## config.mk

```make
export PLATFORM = asap7
export DESIGN_NAME = saph_pixel_packer_flat
export DESIGN_NICKNAME = d
export VERILOG_FILES = /design/src/rtl/saph_pixel_packer_pkg.sv /design/src/rtl/saph_pixel_packer_if.sv /design/src/rtl/saph_pix_encode.sv /design/src/rtl/saph_pixel_packer.sv /design/src/flat_wrapper.sv
export SDC_FILE = /design/constraint.sdc
export NUM_CORES = 1
export LEC_CHECK = 0
export BUFFER_PORTS_ARGS = -buffer_cell BUFx2_ASAP7_75t_R
export CAP_MARGIN = 5
export CORE_UTILIZATION = 35
export CORNER = WC
export DETAILED_ROUTE_END_ITERATION = 10
export GPL_TIMING_DRIVEN = 0
export PLACE_DENSITY = 0.61
export SYNTH_ARGS = -nofsm -noshare
export SYNTH_HDL_FRONTEND = slang
export SYNTH_HIERARCHICAL = 1
export SYNTH_MINIMUM_KEEP_SIZE = 0
export SYNTH_SLANG_ARGS = --single-unit
```

## constraint.sdc

```tcl
# times in ps, capacitances in fF
create_clock -name clk -period 1490 [get_ports clk]
set_clock_uncertainty 10 [all_clocks]
set_input_delay 447 -clock clk [delete_from_list [all_inputs] [get_ports clk]]
set_output_delay 447 -clock clk [all_outputs]
set_load 0.5 [all_outputs]
```

## src/rtl/saph_pixel_packer_pkg.sv

```systemverilog
// Shared types for the pixel packer: pixel format, ARGB colour, packer FSM
// states, and format-legality helpers. These are the saph_types additions
// (SAPH_PIXTYPE_*, pix_size_ok) used by the packer and by saph_pix_encode.
package saph_pixel_packer_pkg;

  localparam logic [3:0] SAPH_PIXTYPE_RGB  = 4'd0;
  localparam logic [3:0] SAPH_PIXTYPE_ARGB = 4'd1;

  // ARGB8888 pixel
  typedef struct packed {
    logic [7:0] a;
    logic [7:0] r;
    logic [7:0] g;
    logic [7:0] b;
  } color_t;

  // One channel: bit position in the packed pixel and width-1
  typedef struct packed {
    logic [4:0] pos;
    logic [2:0] w;
  } chan_t;

  // Pixel format: category, pixel size-1 (S = size+1) and four channels
  typedef struct packed {
    logic [3:0] cat;
    logic [4:0] size;
    chan_t      a;
    chan_t      r;
    chan_t      g;
    chan_t      b;
  } pixfmt_t;

  typedef enum logic [1:0] {
    ST_IDLE  = 2'd0,
    ST_RUN   = 2'd1,
    ST_FLUSH = 2'd2
  } pack_state_t;

  // True when S = size+1 is a power of two
  function automatic logic pix_size_ok(input bit [4:0] size);
    logic [5:0] s;
    s = {1'b0, size} + 6'd1;
    return (s & (s - 6'd1)) == 6'd0;
  endfunction

  // log2(S) for the legal sizes; only meaningful after pix_size_ok
  function automatic logic [2:0] pix_size_log2(input logic [4:0] size);
    logic [2:0] l;
    case (size)
      5'd0:    l = 3'd0;
      5'd1:    l = 3'd1;
      5'd3:    l = 3'd2;
      5'd7:    l = 3'd3;
      5'd15:   l = 3'd4;
      5'd31:   l = 3'd5;
      default: l = 3'd0;
    endcase
    return l;
  endfunction

endpackage

```

## src/rtl/saph_pixel_packer_if.sv

```systemverilog
// Pixel-in / word-out stream bundle of the pixel packer.
// slave  : the packer side (consumes pixels, produces words)
// master : the producer/consumer side around the packer
interface saph_pixel_packer_if #(
  parameter int BUS_W = 32
);
  import saph_pixel_packer_pkg::*;

  logic               in_valid;
  logic               in_ready;
  color_t             in_color;
  logic [1:0]         in_x;
  logic [1:0]         in_y;
  logic               in_last;
  logic               out_valid;
  logic               out_ready;
  logic [BUS_W-1:0]   out_data;
  logic [BUS_W/8-1:0] out_strb;
  logic               out_last;

  modport slave (
    input  in_valid, in_color, in_x, in_y, in_last, out_ready,
    output in_ready, out_valid, out_data, out_strb, out_last
  );

  modport master (
    output in_valid, in_color, in_x, in_y, in_last, out_ready,
    input  in_ready, out_valid, out_data, out_strb, out_last
  );

endinterface

```

## src/rtl/saph_pix_encode.sv

```systemverilog
// Combinational ARGB -> packed pixel encoder. Each channel keeps its top
// w+1 bits, is shifted to its position, and bits at or above S are dropped.
// Alpha only contributes in the ARGB category.
// Optional feature macro: SAPH_PIXPACK_DITHER_EN adds a 4x4 ordered Bayer
// dither to R/G/B before truncation; without it in_x/in_y are not ports.
module saph_pix_encode
  import saph_pixel_packer_pkg::*;
(
  input  color_t      i_color,
  input  pixfmt_t     i_fmt,
`ifdef SAPH_PIXPACK_DITHER_EN
  input  logic [1:0]  i_x,
  input  logic [1:0]  i_y,
`endif
  output logic [31:0] o_pix
);

  // Top w+1 bits of an 8-bit channel placed at its bit position
  function automatic logic [31:0] chan_place(input logic [7:0] c, input chan_t ch);
    logic [7:0] v;
    v = c >> (3'd7 - ch.w);
    return {24'd0, v} << ch.pos;
  endfunction

`ifdef SAPH_PIXPACK_DITHER_EN
  // 4x4 ordered Bayer threshold, row = y, column = x
  function automatic logic [3:0] bayer(input logic [1:0] x, input logic [1:0] y);
    logic [3:0] t;
    case ({y, x})
      4'h0: t = 4'd0;   4'h1: t = 4'd8;   4'h2: t = 4'd2;   4'h3: t = 4'd10;
      4'h4: t = 4'd12;  4'h5: t = 4'd4;   4'h6: t = 4'd14;  4'h7: t = 4'd6;
      4'h8: t = 4'd3;   4'h9: t = 4'd11;  4'hA: t = 4'd1;   4'hB: t = 4'd9;
      4'hC: t = 4'd15;  4'hD: t = 4'd7;   4'hE: t = 4'd13;  4'hF: t = 4'd5;
      default: t = 4'd0;
    endcase
    return t;
  endfunction

  // Add the threshold scaled to the target width, saturating at full scale
  function automatic logic [7:0] dither(input logic [7:0] c, input logic [2:0] w,
                                        input logic [3:0] t);
    logic [8:0] sum;
    sum = {1'b0, c} + {1'b0, ({t, 4'h0} >> w)};
    return sum[8] ? 8'hFF : sum[7:0];
  endfunction
`endif

  logic [7:0]  w_r;
  logic [7:0]  w_g;
  logic [7:0]  w_b;
  logic [31:0] w_pix;

  // Build the pixel: optional dither, truncate/place channels, clip to S bits
  always_comb begin
    w_r = i_color.r;
    w_g = i_color.g;
    w_b = i_color.b;
`ifdef SAPH_PIXPACK_DITHER_EN
    w_r = dither(i_color.r, i_fmt.r.w, bayer(i_x, i_y));
    w_g = dither(i_color.g, i_fmt.g.w, bayer(i_x, i_y));
    w_b = dither(i_color.b, i_fmt.b.w, bayer(i_x, i_y));
`endif
    w_pix = chan_place(w_r, i_fmt.r) | chan_place(w_g, i_fmt.g) | chan_place(w_b, i_fmt.b);
    if (i_fmt.cat == SAPH_PIXTYPE_ARGB) begin
      w_pix = w_pix | chan_place(i_color.a, i_fmt.a);
    end else begin
      w_pix = w_pix;
    end
    o_pix = w_pix & (32'hFFFF_FFFF >> (5'd31 - i_fmt.size));
  end

endmodule

```

## src/rtl/saph_pixel_packer.sv

```systemverilog
// Pixel packer: accepts encoded pixels, concatenates them little-endian into
// BUS_W-bit words with byte strobes, and flushes a partial word on in_last.
// Owns the run FSM, accumulator, slot counter and output register.
// Optional feature macro: SAPH_PIXPACK_DITHER_EN (ordered dither in the encoder).
module saph_pixel_packer
  import saph_pixel_packer_pkg::*;
#(
  parameter int BUS_W = 32
) (
  input  logic               clk,
  input  logic               rst_n,
  input  pixfmt_t            cfg_fmt,
  input  logic               cfg_start,
  output logic               cfg_err,
  output logic               busy,
  saph_pixel_packer_if.slave bus
);

  localparam int CNT_W  = $clog2(BUS_W);
  localparam int STRB_W = BUS_W / 8;

  typedef logic [CNT_W:0]   cntx_t;
  typedef logic [BUS_W-1:0] word_t;

  pack_state_t       r_state;
  pixfmt_t           r_fmt;
  logic              r_cfg_err;
  word_t             r_acc;
  logic [CNT_W-1:0]  r_cnt;
  logic              r_out_valid;
  word_t             r_out_data;
  logic [STRB_W-1:0] r_out_strb;
  logic              r_out_last;

  logic [31:0]       w_pix;
  logic [2:0]        w_sl;
  cntx_t             w_ppw_m1;
  cntx_t             w_offset;
  cntx_t             w_bits;
  logic              w_completes;
  logic              w_in_ready;
  logic              w_in_fire;
  logic              w_out_fire;
  word_t             w_word;
  logic [STRB_W-1:0] w_strb;

  saph_pix_encode u_encode (
    .i_color (bus.in_color),
    .i_fmt   (r_fmt),
`ifdef SAPH_PIXPACK_DITHER_EN
    .i_x     (bus.in_x),
    .i_y     (bus.in_y),
`endif
    .o_pix   (w_pix)
  );

  // Slot arithmetic, word completion, handshakes and the candidate output word
  always_comb begin
    w_sl        = pix_size_log2(r_fmt.size);
    w_ppw_m1    = cntx_t'((BUS_W >> w_sl) - 1);
    w_completes = ({1'b0, r_cnt} == w_ppw_m1) | bus.in_last;
    w_in_ready  = (r_state == ST_RUN) & (~r_out_valid | bus.out_ready | ~w_completes);
    w_in_fire   = bus.in_valid & w_in_ready;
    w_out_fire  = r_out_valid & bus.out_ready;
    w_offset    = {1'b0, r_cnt} << w_sl;
    w_bits      = ({1'b0, r_cnt} + cntx_t'(1)) << w_sl;
    w_word      = r_acc | (word_t'(w_pix) << w_offset);
    w_strb      = '0;
    for (int j = 0; j < STRB_W; j++) begin
      w_strb[j] = (cntx_t'(j * 8) < w_bits);
    end
  end

  // Run FSM, accumulator/slot counter and registered output word
  always_ff @(posedge clk) begin
    if (!rst_n) begin
      r_state     <= ST_IDLE;
      r_fmt       <= '0;
      r_cfg_err   <= 1'b0;
      r_acc       <= '0;
      r_cnt       <= '0;
      r_out_valid <= 1'b0;
      r_out_data  <= '0;
      r_out_strb  <= '0;
      r_out_last  <= 1'b0;
    end else begin
      if (w_out_fire) begin
        r_out_valid <= 1'b0;
      end
      if (w_in_fire && w_completes) begin
        r_out_valid <= 1'b1;
        r_out_data  <= w_word;
        r_out_strb  <= w_strb;
        r_out_last  <= bus.in_last;
      end
      case (r_state)
        ST_IDLE: begin
          if (cfg_start) begin
            if (pix_size_ok(cfg_fmt.size) &&
                (cfg_fmt.cat == SAPH_PIXTYPE_RGB || cfg_fmt.cat == SAPH_PIXTYPE_ARGB)) begin
              r_fmt     <= cfg_fmt;
              r_cfg_err <= 1'b0;
              r_acc     <= '0;
              r_cnt     <= '0;
              r_state   <= ST_RUN;
            end else begin
              r_cfg_err <= 1'b1;
            end
          end
        end
        ST_RUN: begin
          if (w_in_fire) begin
            if (w_completes) begin
              r_acc <= '0;
              r_cnt <= '0;
            end else begin
              r_acc <= w_word;
              r_cnt <= r_cnt + 1'b1;
            end
            if (bus.in_last) begin
              r_state <= ST_FLUSH;
            end
          end
        end
        ST_FLUSH: begin
          if (w_out_fire && r_out_last) begin
            r_state <= ST_IDLE;
          end
        end
        default: r_state <= ST_IDLE;
      endcase
    end
  end

  assign cfg_err       = r_cfg_err;
  assign busy          = (r_state != ST_IDLE);
  assign bus.in_ready  = w_in_ready;
  assign bus.out_valid = r_out_valid;
  assign bus.out_data  = r_out_data;
  assign bus.out_strb  = r_out_strb;
  assign bus.out_last  = r_out_last;

endmodule

```

## src/flat_wrapper.sv

```systemverilog
// flat-port wrapper written by rule: the top's interface ports become plain ports
module saph_pixel_packer_flat import saph_pixel_packer_pkg::*;
#(
  parameter int BUS_W = 32
)
  (clk, rst_n, cfg_fmt, cfg_start, cfg_err, busy, bus_in_valid, bus_in_color, bus_in_x, bus_in_y, bus_in_last, bus_out_ready, bus_in_ready, bus_out_valid, bus_out_data, bus_out_strb, bus_out_last);
  saph_pixel_packer_if #(.BUS_W(BUS_W)) bus_i ();
  input  logic clk;
  input  logic rst_n;
  input  pixfmt_t cfg_fmt;
  input  logic cfg_start;
  output logic cfg_err;
  output logic busy;
  input wire logic [$bits(bus_i.in_valid)-1:0] bus_in_valid;
  input wire logic [$bits(bus_i.in_color)-1:0] bus_in_color;
  input wire logic [$bits(bus_i.in_x)-1:0] bus_in_x;
  input wire logic [$bits(bus_i.in_y)-1:0] bus_in_y;
  input wire logic [$bits(bus_i.in_last)-1:0] bus_in_last;
  input wire logic [$bits(bus_i.out_ready)-1:0] bus_out_ready;
  output wire logic [$bits(bus_i.in_ready)-1:0] bus_in_ready;
  output wire logic [$bits(bus_i.out_valid)-1:0] bus_out_valid;
  output wire logic [$bits(bus_i.out_data)-1:0] bus_out_data;
  output wire logic [$bits(bus_i.out_strb)-1:0] bus_out_strb;
  output wire logic [$bits(bus_i.out_last)-1:0] bus_out_last;
  assign bus_i.in_valid = bus_in_valid;
  assign bus_i.in_color = bus_in_color;
  assign bus_i.in_x = bus_in_x;
  assign bus_i.in_y = bus_in_y;
  assign bus_i.in_last = bus_in_last;
  assign bus_i.out_ready = bus_out_ready;
  assign bus_in_ready = bus_i.in_ready;
  assign bus_out_valid = bus_i.out_valid;
  assign bus_out_data = bus_i.out_data;
  assign bus_out_strb = bus_i.out_strb;
  assign bus_out_last = bus_i.out_last;
  saph_pixel_packer #(.BUS_W(BUS_W)) u_core (.clk(clk), .rst_n(rst_n), .cfg_fmt(cfg_fmt), .cfg_start(cfg_start), .cfg_err(cfg_err), .busy(busy), .bus(bus_i));
endmodule
```

; Yosys cells after proc, flatten, opt, wreduce, memory -nomap -nowiden
; Index checks and enable logic that the tools add are counted.
[op_classes]
n_shift = 13
muxes = 21
n_eq_ne = 15
n_reduce_logical = 14
bitwise_logic = 14
order_cmp = 4
addsub = 10
[ops]
columns = op, count
row1 = $mux 32, 5
row2 = $or 32x32->32, 4
row3 = $shl 8x5->32, 4
row4 = $pmux 32 s2, 1
row5 = $and 32x32->32, 1
row6 = $shl 32x6->32, 1
row7 = $shr 32x5->32 const A, 1
row8 = $shr 8x3->8, 4
row9 = $mux 5, 4
row10 = $pmux 3 s5, 1
row11 = $add 5x1->6 const B, 2
row12 = $lt 5x6->1 const A, 2
row13 = $sub 3x3->3 const A, 4
row14 = $mux 2, 5
row15 = $pmux 5 s2, 1
row16 = $eq 4x1->1 const B, 2
row17 = $and 6x6->6, 1
row18 = $eq 5x6->1, 1
row19 = $logic_not 6->1, 1
row20 = $lt 1x6->1 const A, 1
row21 = $lt 4x6->1 const A, 1
row22 = $ne 2x1->1 const B, 3
row23 = $pmux 2 s3, 1
row24 = $reduce_bool 2->1, 3
row25 = 27 further kinds, 37
[word_totals]
regBits = 119
out_inout_bits = 41

; Longest topological paths before layout
; Gate-level depths: netlist of run 1.
[logic_depth]
ltp_word = 13
depth_mapped = 19
ltp_nobuf = 15

; Hierarchy
; Netlist of run 1, hierarchy kept.
[modules_own_cells]
columns = module, area_per_inst_um2, instances, cells_per_inst
row1 = saph_pixel_packer, 119.687, 1, 1050
row2 = saph_pix_encode, 91.723, 1, 886

; Worst setup path after synthesis of run 1
; No wires, ideal clock.
[synth_path]
path_kind = input to register
from = input port bus_in_color[5]
to = register u_core.r_out_data[28], in the netlist u_core/bus.out_data[28]
cell_stages = 15
path_slack_ps = 350.9
t_arrival_ps = 1120.8
setup_time_ps = 8.2
path_buffers = 1
cell_sequence = NAND2x1 -> OA211x2 -> NOR2x1 -> AO33x2 -> AO221x1 -> AO21x1 -> AO222x2 -> OA21x2 -> AND2x2 -> OA211x2 -> OR4x1 -> OA211x2 -> OR3x1 -> OA211x2 -> BUFx3
[synth_between]
elab_chain_len = 8
[synth_lines]
columns = item, line_no
row1 = from (decl), flat_wrapper.sv:15  ; input wire logic [$bits(bus_i.in_color)-1:0] bus_in_color;
row2 = $shr 8x3->8 *, saph_pix_encode.sv:21  ; v = c >> (3'd7 - ch.w);
row3 = $shl 8x5->32 *, saph_pix_encode.sv:22  ; return {24'd0, v} << ch.pos;
row4 = $or 32x32->32 *, saph_pix_encode.sv:63  ; w_pix = chan_place(w_r, i_fmt.r) | chan_place(w_g, i_fmt.g) | chan_place(w_b, i_fmt.b);
row5 = $or 32x32->32, saph_pix_encode.sv:65  ; w_pix = w_pix | chan_place(i_color.a, i_fmt.a);
row6 = $mux 32 *, saph_pix_encode.sv:64  ; if (i_fmt.cat == SAPH_PIXTYPE_ARGB) begin
row7 = $and 32x32->32 *, saph_pix_encode.sv:69  ; o_pix = w_pix & (32'hFFFF_FFFF >> (5'd31 - i_fmt.size));
row8 = named net u_core.w_pix[4], saph_pixel_packer.sv:35  ; logic [31:0] w_pix;
row9 = $shl 32x6->32 *, saph_pixel_packer.sv:67  ; w_word = r_acc | (word_t'(w_pix) << w_offset);
row10 = $or 32x32->32 *, saph_pixel_packer.sv:67
row11 = to (signal assigned), saph_pixel_packer.sv:92  ; r_out_data <= w_word;
row12 = to (decl), saph_pixel_packer.sv:31  ; word_t r_out_data;
; The timed path passes the listed nets; every way through them passes the cells marked *.
; A chain may end at the register's enable or synchronous reset.

; Worst setup path after layout of run 1
[layout_path]
from = input port bus_in_color[5]
to = register u_core.r_out_data[31], in the netlist u_core/bus.out_data[31]
; Same word-level chain as after synthesis.

==> metrics.csv, run 1 <==
metric,value,unit
status,finished clean,
crit_top_cell,OA211x2,
synth_comb_area_leader,compound AO/OA/AOI/OAI gates,
finalInstanceArea,233,sq um
relSlewSlack,0.524,
final_common_cell,BUFx2,
setup_viol,0,
cp_max_fo,4,
cts_setup_buffers,0,
die_area,706,sq um
fin_ws,363,ps
cp_cell_sequence,"BUFx2, NAND2x1, OA211x2, NOR2x1, AO33x2, AO221x1, AO22x1, AO32x1, OA211x2, BUFx2, AND2x2, OR3x1, OA211x2, AO21x1, AO221x1, OA211x2, BUFx2",
drt_pass1_iterations,4,
routed_via_density,8.43,
critPathCapture,u_core/bus.out_data[31],
first_global_vias,16700,
yosys_register_bits,119,
wl_m4,530,um
m2_length,2150,um
numCtsBuffers,17,
r2r_slack,562,ps
ant_nets,0,
fin_crit_sh,0.757,
finalHoldViolCount,0,
drv_cap,0,
fill_cells,3075,
synthCells,1936,
tns,0,ps
dieHeight,26.6,um
gp_congestion,0.652,
period_minus_slack,1127,ps
cts_tree,built,
crit_family,compound AO/OA/AOI/OAI gates,
ys_top_cells_by_area,"DFFHQNx1 16%, OA211x2 7.4%, NAND2x1 7.3%, AND2x2 6.9%, BUFx2 6.4%",
drive_above_1_share,0.446,
wl,5970,um
critPathKind,primary input to flop,
endpoint_kind,flop,
worstSkewPairLatency,116,ps
synth.distinct_cells,55,
drtIter0Drc,572,
fmax,887,MHz
rsz0062_at_grt,no,
rows,90,
initial_core_util,0.355,
wl_m3,3040,um
ios,124,
placed_area,225,sq um
grt_use_total,0.0991,
reg2reg_from,u_core/r_fmt[0],
cts.reportedPaths.clkPinSlew,19,ps
highest_layer,M5,
core_area,596,sq um
synth-compound-area-share,0.376,
synth_ff_type,DFFHQNx1,
ctsHoldBuffers,0,
overflow,0,
slew_viol_final,0,
synth_xor_area_frac,0.00614,
clk_root_buffer_cell,BUFx8,
path_buf_inv,3,
drc,0,
reg2regPathDepth,18,
p_leak,3790,nW
mostFrequentLayoutCells,"305 x BUFx2, 183 x INVx1, 176 x NAND2x1, 166 x AND2x2, 134 x OA211x2",
cp.arrival,1214,ps
timing.rr.end,u_core/bus.out_data[31],
worstPathRequired,1577,ps
cts-htree-levels,4,
min_from,u_core/r_fmt[40],
synth_top_area_cell,DFFHQNx1,
peakVddDrop,0.616,mV
fin_util,0.390,
yosysSeqAreaShare,0.164,
power_density,902,mW/mm^2
synthAdderAreaFrac,0,
dp_slack,259,ps
async_flop_share,0,
synthSimpleGateAreaFrac,0.323,
n_antenna_cell,0,
tightest_slew,152,ps
hp-class,flop to flop,
cts_resized,0,
startpoint,bus_in_color[5],
dp.final_hpwl,4910,um
crit_path_top_delay_cell,AO221x1,
num_vias,19100,
synth_area_per_cell,0.109,sq um
port_buffers,118,
cts.sinks,119,
synth_nets,2019,
syn_area,211,sq um
yosysWarnings,34,
fp.dieW,26.6,um
cp-start-kind,primary input,
max_stage_delay,68,ps
grt_pass1_wl,9010,um
crit_cells,17,
grt_max_degree,17,
nNetsFinal,2156,
synth.top_cell.area_share,0.164,
wire_per_inst,2.64,um
syn2layout_area_growth,9.99,%
clockBufferDepth,2,
state kept, by name, indices dropped and copies added, names as in the netlist:
| name | cells |
|---|---|
| u_core/r_fmt | 41 |
| u_core/r_cnt | 5 |
| u_core/bus.out_last | 1 |
| u_core/cfg_err | 1 |
| u_core/r_state | 2 |
| u_core/r_acc | 32 |
| u_core/bus.out_strb | 4 |
| u_core/bus.out_data | 32 |
| u_core/bus.out_valid | 1 |
report_power, final:
group	switching (W)	total [W]	internal, W
sequential	0.000000303	0.0000761	0.0000755
combinational	0.0000125	0.0000259	0.0000101
clock	0.0000397	0.000108	0.0000678
total	0.0000525	0.000210	0.000153
cell families (layout without fill, tap and decap cells):
family	after synthesis	count (layout)
AOI/OAI and AO/OA	647	647
xor gates and xnor gates	8	8
buffers and inverters	417	567
DFF	119	119
and+or+nand+nor	745	745
synthesized netlist by cell type, types with 3 or more instances:
library cell / number
AO31x2: 13
AO22x1: 13
OAI21x1: 45
AOI211x1: 19
AO32x1: 42
OA31x2: 11
OR3x1: 95
BUFx6f: 11
OA21x2: 89
AOI21x1: 38
BUFx3: 19
OR5x1: 8
AO211x2: 4
AND4x1: 29
NOR3x1: 7
AO33x2: 4
OR4x1: 72
AOI22x1: 15
BUFx12f: 3
INVx1: 183
AOI221x1: 7
BUFx2: 185
OA33x2: 20
NOR2x1: 49
OAI22x1: 11
NAND2x1: 176
AND5x1: 8
OA222x2: 6
OA221x2: 7
INVx2: 3
DFFHQNx1: 119
OR2x2: 47
XNOR2x2: 7
AO21x1: 124
AND2x2: 166
OA211x2: 134
OR2x4: 3
AO221x1: 16
OA22x2: 26
BUFx8: 8
AND3x1: 77
worst min path at each step:
stage                             to  slack, ps  depth (start not counted)
finish              u_core/r_fmt[40]         79                          2
global route        u_core/r_fmt[40]         83                          2
CTS                 u_core/r_fmt[40]         79                          2
detailed placement  u_core/r_fmt[40]         79                          2
global placement    u_core/r_fmt[39]         78                          2
floorplan           u_core/r_fmt[38]         76                          2
per-layer routing:
metal,vias up,global-route usage
M1,7240,-
M2,10400,0.218
M3,1288,0.213
M4,198,0.0193
M5,0,0.0275
M6,0,0
M7,-,0
per-stage QoR:
stage | hold WS [ps] | total power [W] | std cells
detailed placement | 78.7 | 0.000104 | 2234
global route | 83.4 | 0.000214 | 2266
floorplan | 76.1 | 0.0000974 | 1936
CTS | 79.5 | 0.000211 | 2266
finish | 78.8 | 0.000210 | 2266
global placement | 78.4 | 0.000104 | 2234
worst reg2reg max path: stages (launching register included):
cell	delay, ps
DFFHQNx1	83
INVx1	35
BUFx3	49
AND2x2	39
AOI21x1	31
AO32x1	69
NOR2x1	30
AO221x1	70
AO22x1	54
AO32x1	49
OA211x2	54
BUFx2	34
AND2x2	32
OR3x1	43
OA211x2	53
AO21x1	40
AO221x1	57
OA211x2	54
BUFx2	30
cell type report:
| class | count | area (sq um) | share of cell area |
|---|---|---|---|
| tap | 180 | 5.25 | 0.0226 |
| multi-input combinational | 1400 | 149 | 0.641 |
| inverter | 188 | 8.34 | 0.0359 |
| clock inverter | 11 | 1.50 | 0.00646 |
| timing repair buffer | 118 | 8.60 | 0.0370 |
| sequential | 119 | 34.7 | 0.149 |
| clock buffer | 21 | 5.77 | 0.0248 |
| buffer | 229 | 19.3 | 0.0830 |
(Power assumes the default switching activity.)
==> run 2: changes to the inputs <==
Settings changed: ABC_AREA set to 1.
Clock period 1490 ps to 1110 ps, I/O delays scaled along.
==> run 2 against run 1 <==
Compared with the run above:
- first-iteration DRC count down 69%
- register-to-register slack worse by 230 ps
- die area down 1.4%
- synthesized cell count down 3.5%
- clock-buffer cell count up 4
- flip-flop and latch count unchanged
- final cell count down 3.0%
- wire length down 13%
- via count down 13%
- critical path depth down 7
- total power up 54%
- cell area down 0.70%
- largest power group unchanged
==> metrics.csv, run 2 <==
metric,value,unit
m4_usage,0.0206,
cp_cell_sequence,"NOR2x2, AND3x1, BUFx3, NOR2x2, XOR2x2, NAND2x1, NOR2x1, AOI21x1, AO21x1, BUFx2",
cp_max_fo,9,
cts_setup_buffers,0,
p_leak,3340,nW
syn2layout_area_growth,11.0,%
setup_viol,0,
syn_area,208,sq um
dp_slack,139,ps
cp.arrival,589,ps
synth_top_area_cell,AOI21x1,
crit_path_top_delay_cell,DFFHQNx1,
grt_max_degree,17,
synth.distinct_cells,39,
slew_viol_final,0,
ys_top_cells_by_area,"AOI21x1 20%, DFFHQNx1 17%, OAI21x1 15%, NAND2x1 7.7%, NOR2x1 7.4%",
cp-start-kind,flop,
mostFrequentLayoutCells,"364 x AOI21x1, 266 x OAI21x1, 206 x BUFx2, 183 x NAND2x1, 175 x NOR2x1",
ctsHoldBuffers,0,
min_from,u_core/bus.out_strb[3],
fin_crit_sh,0.839,
cts.reportedPaths.clkPinSlew,19,ps
finalHoldViolCount,0,
endpoint_kind,output pin,
fin_util,0.390,
yosys_register_bits,119,
path_buf_inv,2,
cts-htree-levels,4,
wl_m4,390,um
critPathKind,flop to output pin,
n_antenna_cell,0,
cts_tree,built,
status,finished clean,
dieHeight,26.4,um
tns,0,ps
p_sw_frac,0.241,
drive_above_1_share,0.246,
worstPathRequired,767,ps
power_density,1390,mW/mm^2
num_vias,16700,
grt_use_total,0.0908,
synth.top_cell.area_share,0.204,
holdPathStages,1,
dp.final_hpwl,4420,um
port_buffers,118,
cts.sinks,119,
grt_use_m3,0.186,
clk_root_buffer_cell,BUFx8,
synth_common_cells,"364 x AOI21x1, 266 x OAI21x1, 183 x NAND2x1",
timing.rr.end,u_core/r_acc[30],
grt_util_m2,0.214,
relSlewSlack,0.420,
largest_register_ffs,41,
drc,0,
wire_per_inst,2.36,um
overflow,0,
period_minus_slack,932,ps
hp-class,flop to flop,
initial_core_util,0.352,
first_global_vias,15300,
synthCells,1868,
final_common_cell,AOI21x1,
p_int,0.000241,W
ios,124,
reg2regPathDepth,21,
nNetsFinal,2088,
grt_busiest_layer,M2,
wl_m3,2610,um
reg2reg_from,u_core/r_fmt[8],
drtIter0Drc,177,
numCtsBuffers,17,
synth_nets,1951,
tightest_slew,186,ps
yosysWarnings,34,
m2_length,2100,um
drt_pass1_iterations,4,
yosysMostFrequentCell,AOI21x1,
yosysSeqAreaShare,0.167,
wl,5190,um
gp_congestion,0.627,
die_area,696,sq um
worstSkewPairLatency,122,ps
worstHoldEndpoint,u_core/bus.out_strb[3],
rsz0062_at_grt,no,
synth_ff_type,DFFHQNx1,
crit_top_cell,NOR2x2,
fmax,1070,MHz
peakVddDrop,0.976,mV
power_frac_clock,0.555,
switchingPower,0.0000775,W
grt_pass1_wl,8120,um
r2r_slack,334,ps
fin_ws,178,ps
cts_resized,0,
comb_power_share,0.119,
p_seq_frac,0.325,
synth_area_per_cell,0.111,sq um
drv_cap,0,
rows,90,
clockBufferDepth,2,
whs,71.0,ps
crit_family,simple AND/OR/NAND/NOR gates,
core_area,592,sq um
max_stage_delay,103,ps
routed_via_density,7.59,
fp.dieW,26.4,um
ant_nets,0,
async_flop_share,0,
top_register,u_core/r_fmt,
==> run 2: cell types whose count changed after synthesis, sizes merged, moves of 103 or more <==
| cell | previous run | this run |
|---|---|---|
| AND2 | 168 | 41 |
| AOI21 | 38 | 364 |
| BUF | 229 | 126 |
| NOR2 | 49 | 182 |
| OA211 | 134 | 5 |
| OAI21 | 45 | 266 |
==> run 2: worst register-to-register path: cells and delay by family, from the launching register on <==
| kind | cells | stage delay, ps |
|---|---|---|
| DFF | 1 | 73 |
| and+or+nand+nor | 10 | 333 |
| AOI/OAI and AO/OA | 8 | 248 |
| buffers and inverters | 3 | 103 |
==> run 2: final cells by class <==
type,instances,area (sq um)
fill,3021,361
inverter,189,8.81
buffer,126,11.0
timing repair buffer,118,8.60
clock inverter,7,1.11
multi-input combinational,1434,154
sequential,119,34.7
tap,180,5.25
clock buffer,25,7.84
==> run 2: worst max path at each step <==
stage                     start          endpoint  slack, ps  cells after the start
6_report       u_core/r_fmt[33]      bus_in_ready        178                     10
3_3_place_gp   bus_in_color[15]  u_core/r_acc[30]        141                     19
3_5_place_dp   bus_in_color[14]  u_core/r_acc[30]        139                     19
2_1_floorplan   bus_in_color[7]  u_core/r_acc[30]        250                     19
5_1_grt        u_core/r_fmt[33]      bus_in_ready        147                     10
4_1_cts        u_core/r_fmt[33]      bus_in_ready        167                     10
==> run 2: power by group through the flow <==
stage                     Clock [W]  Combinational [W]  Sequential [W]
after floorplan                   0          0.0000283        0.000108
after global placement            0          0.0000383        0.000108
after CTS                  0.000181          0.0000386        0.000105
final                      0.000179          0.0000384        0.000105
after global routing       0.000185          0.0000403        0.000105
after detailed placement          0          0.0000386        0.000108
==> run 2: kinds of logic (layout without fill, tap and decap cells) <==
family                    after synthesis  in the layout  share of synthesized area
AOI/OAI and AO/OA                     888            888                      0.481
xor gates and xnor gates                7              7                    0.00539
buffers and inverters                 315            465                     0.0952
DFF                                   119            119                      0.167
and+or+nand+nor                       539            539                      0.251
==> run 2: routing by layer <==
metal  part of all wire  vias to the layer above
M5                0.018                        0
M3                 0.50                      796
M4                0.075                       81
M7                    0                        -
M6                    0                        0
M2                 0.40                     9175
M1                    -                     6624
==> run 2: per-stage QoR <==
step	std cells	area [sq um]	total power (W)
after floorplan	1868	208	0.000136
after global placement	2166	222	0.000146
after detailed placement	2166	222	0.000146
after CTS	2198	231	0.000324
after global routing	2198	231	0.000330
final	2198	231	0.000322
==> run 3: changes to the inputs <==
Settings changed: ABC_AREA 1 to 0, PLACE_DENSITY 0.61 to 0.63.
Clock period 1110 ps to 850 ps, I/O delays scaled along.
==> run 3 against run 2 <==
Compared with the run above:
- largest cell class unchanged
- highest routed layer unchanged
- total power increased by 18%
- flip-flop and latch count unchanged
- non-clock buffer count increased by 135
- the run now ends with setup timing unresolved
- hold slack improved by 7.7 ps
- clock power increased by 12%
- utilization increased by 1.2 points
==> metrics.csv, run 3 (synthesized netlist as in run 1, its figures left out) <==
metric,value,unit
grt_pass1_wl,9040,um
reg2regPathDepth,18,
gp_congestion,0.645,
top_register,u_core/r_fmt,
port_buffers,118,
wl,6050,um
worstPathRequired,940,ps
reg2reg_from,u_core/r_fmt[8],
finalInstanceArea,240,sq um
tightest_slew,153,ps
cp_cell_sequence,"BUFx2, OR2x6, OA211x2, AOI21x1, AND2x4, OA211x2, AOI21x1, AO32x1, OA22x2, AND2x2, OR4x1, AND4x2, AO32x1, OR3x1, OA211x2, BUFx3",
min_from,u_core/r_fmt[40],
max_stage_delay,61,ps
dp_slack,-183,ps
cts.sinks,119,
largest_register_ffs,41,
crit_family,compound AO/OA/AOI/OAI gates,
clockBufferDepth,2,
ios,124,
cp-start-kind,primary input,
initial_core_util,0.355,
first_global_vias,16900,
n_antenna_cell,0,
worstHoldEndpoint,u_core/r_fmt[40],
clk_root_buffer_cell,BUFx8,
fin_ws,-33.7,ps
relSlewSlack,0.521,
holdPathStages,2,
mostFrequentLayoutCells,"284 x BUFx2, 168 x NAND2x1, 163 x INVx1, 146 x AND2x2, 134 x OA211x2",
routed_via_density,8.33,
cts.reportedPaths.clkPinSlew,18,ps
period_minus_slack,884,ps
cp_max_fo,5,
critPathKind,primary input to flop,
cts_tree,built,
finalHoldViolCount,0,
path_buf_inv,2,
hp-class,flop to flop,
setup_viol,29,
cp.arrival,974,ps
num_vias,19100,
fp.dieW,26.6,um
violations,setup timing,
grt_max_degree,17,
p_leak,4010,nW
drc,0,
rows,90,
overflow,0,
dp.cells,2234,
numCtsBuffers,17,
crit_path_top_delay_cell,AO32x1,
drt_pass1_iterations,4,
peakVddDrop,1.39,mV
core_area,596,sq um
endpoint_kind,flop,
dp.final_hpwl,4890,um
grt_use_total,0.0995,
wire_per_inst,2.63,um
whs,78.7,ps
drv_cap,0,
fmax,1130,MHz
power_density,1580,mW/mm^2
status,"complete, but fails checks",
r2r_slack,-28,ps
fin_crit_sh,1.04,
drive_above_1_share,0.475,
slew_viol_final,0,
nNetsFinal,2188,
timing.rr.end,u_core/bus.out_data[26],
worstSkewPairLatency,118,ps
fill_cells,3075,
final-instance-count-excl-fill,2297,
dieHeight,26.6,um
rsz0062_at_grt,yes,
placed_area,226,sq um
crit_top_cell,OA211x2,
syn2layout_area_growth,13.4,%
die_area,706,sq um
drtIter0Drc,625,
ant_nets,0,
cts-htree-levels,4,
final_common_cell,BUFx2,
[run 3: routing by layer]
| metal | track usage | share of wire | vias to the layer above | routed length [um] |
|---|---|---|---|---|
| M1 | - | - | 7303 | - |
| M2 | 0.218 | 0.35 | 10300 | 2110 |
| M3 | 0.213 | 0.51 | 1392 | 3080 |
| M4 | 0.0203 | 0.099 | 172 | 597 |
| M5 | 0.0297 | 0.043 | 0 | 262 |
| M6 | 0 | 0 | 0 | 0 |
| M7 | 0 | 0 | - | 0 |
[run 3: through the flow]
| step | setup TNS, ps | total power, W | util |
|---|---|---|---|
| 6_report | -290 | 0.000380 | 0.402 |
| 5_1_grt | -565 | 0.000388 | 0.402 |
| 4_1_cts | -163 | 0.000380 | 0.398 |
| 3_5_place_dp | -7750 | 0.000180 | 0.380 |
| 3_3_place_gp | -7535 | 0.000180 | 0.380 |
| 2_1_floorplan | -2070 | 0.000168 | - |
[run 3: layout make-up]
class	count	area [sq um]	share of cell area
Buffer	197	17.4	0.0726
Clock buffer	22	6.39	0.0266
Clock inverter	9	1.36	0.00566
Inverter	188	8.70	0.0363
Multi-Input combinational cell	1400	151	0.631
Sequential cell	119	34.7	0.145
Tap cell	180	5.25	0.0219
Timing Repair Buffer	182	14.7	0.0611
[run 3: how the worst max path moves through the flow]
stage                           startpoint                      end  cells past startpoint
after floorplan            bus_in_color[5]  u_core/bus.out_data[28]                     15
after global placement    bus_in_color[15]  u_core/bus.out_data[31]                     16
after detailed placement  bus_in_color[15]  u_core/bus.out_data[31]                     16
after CTS                  bus_in_color[6]  u_core/bus.out_data[20]                     17
after global routing       u_core/r_fmt[9]  u_core/bus.out_data[22]                     17
final                      bus_in_color[9]  u_core/bus.out_data[26]                     16
[run 3: repair_timing]
action,4_1_cts,5_1_grt
setup buffers,39,24
setup endpoints to repair,44,50
gates cloned,1,1
hold endpoints to repair,0,0
pin swaps,122,100
resized for setup,68,43
hold buffers,0,0
[run 3: report_power, final]
group | internal (W) | switching [W]
Sequential | 0.000132 | 0.000000535
Clock | 0.000131 | 0.0000689
Combinational | 0.0000201 | 0.0000228
Total | 0.000284 | 0.0000922
[run 3: worst register-to-register path: stages, from the launching register on]
cell      delay [ps]
DFFHQNx1          89
INVx2             30
BUFx12f           39
BUFx12f           30
AND2x4            28
AO21x1            41
AOI21x1           39
AND2x4            44
OA211x2           52
AOI21x1           37
AO32x1            62
OA22x2            46
AND2x2            40
OR4x1             58
AND4x2            36
AO32x1            55
OR3x1             52
OA211x2           50
BUFx3             28
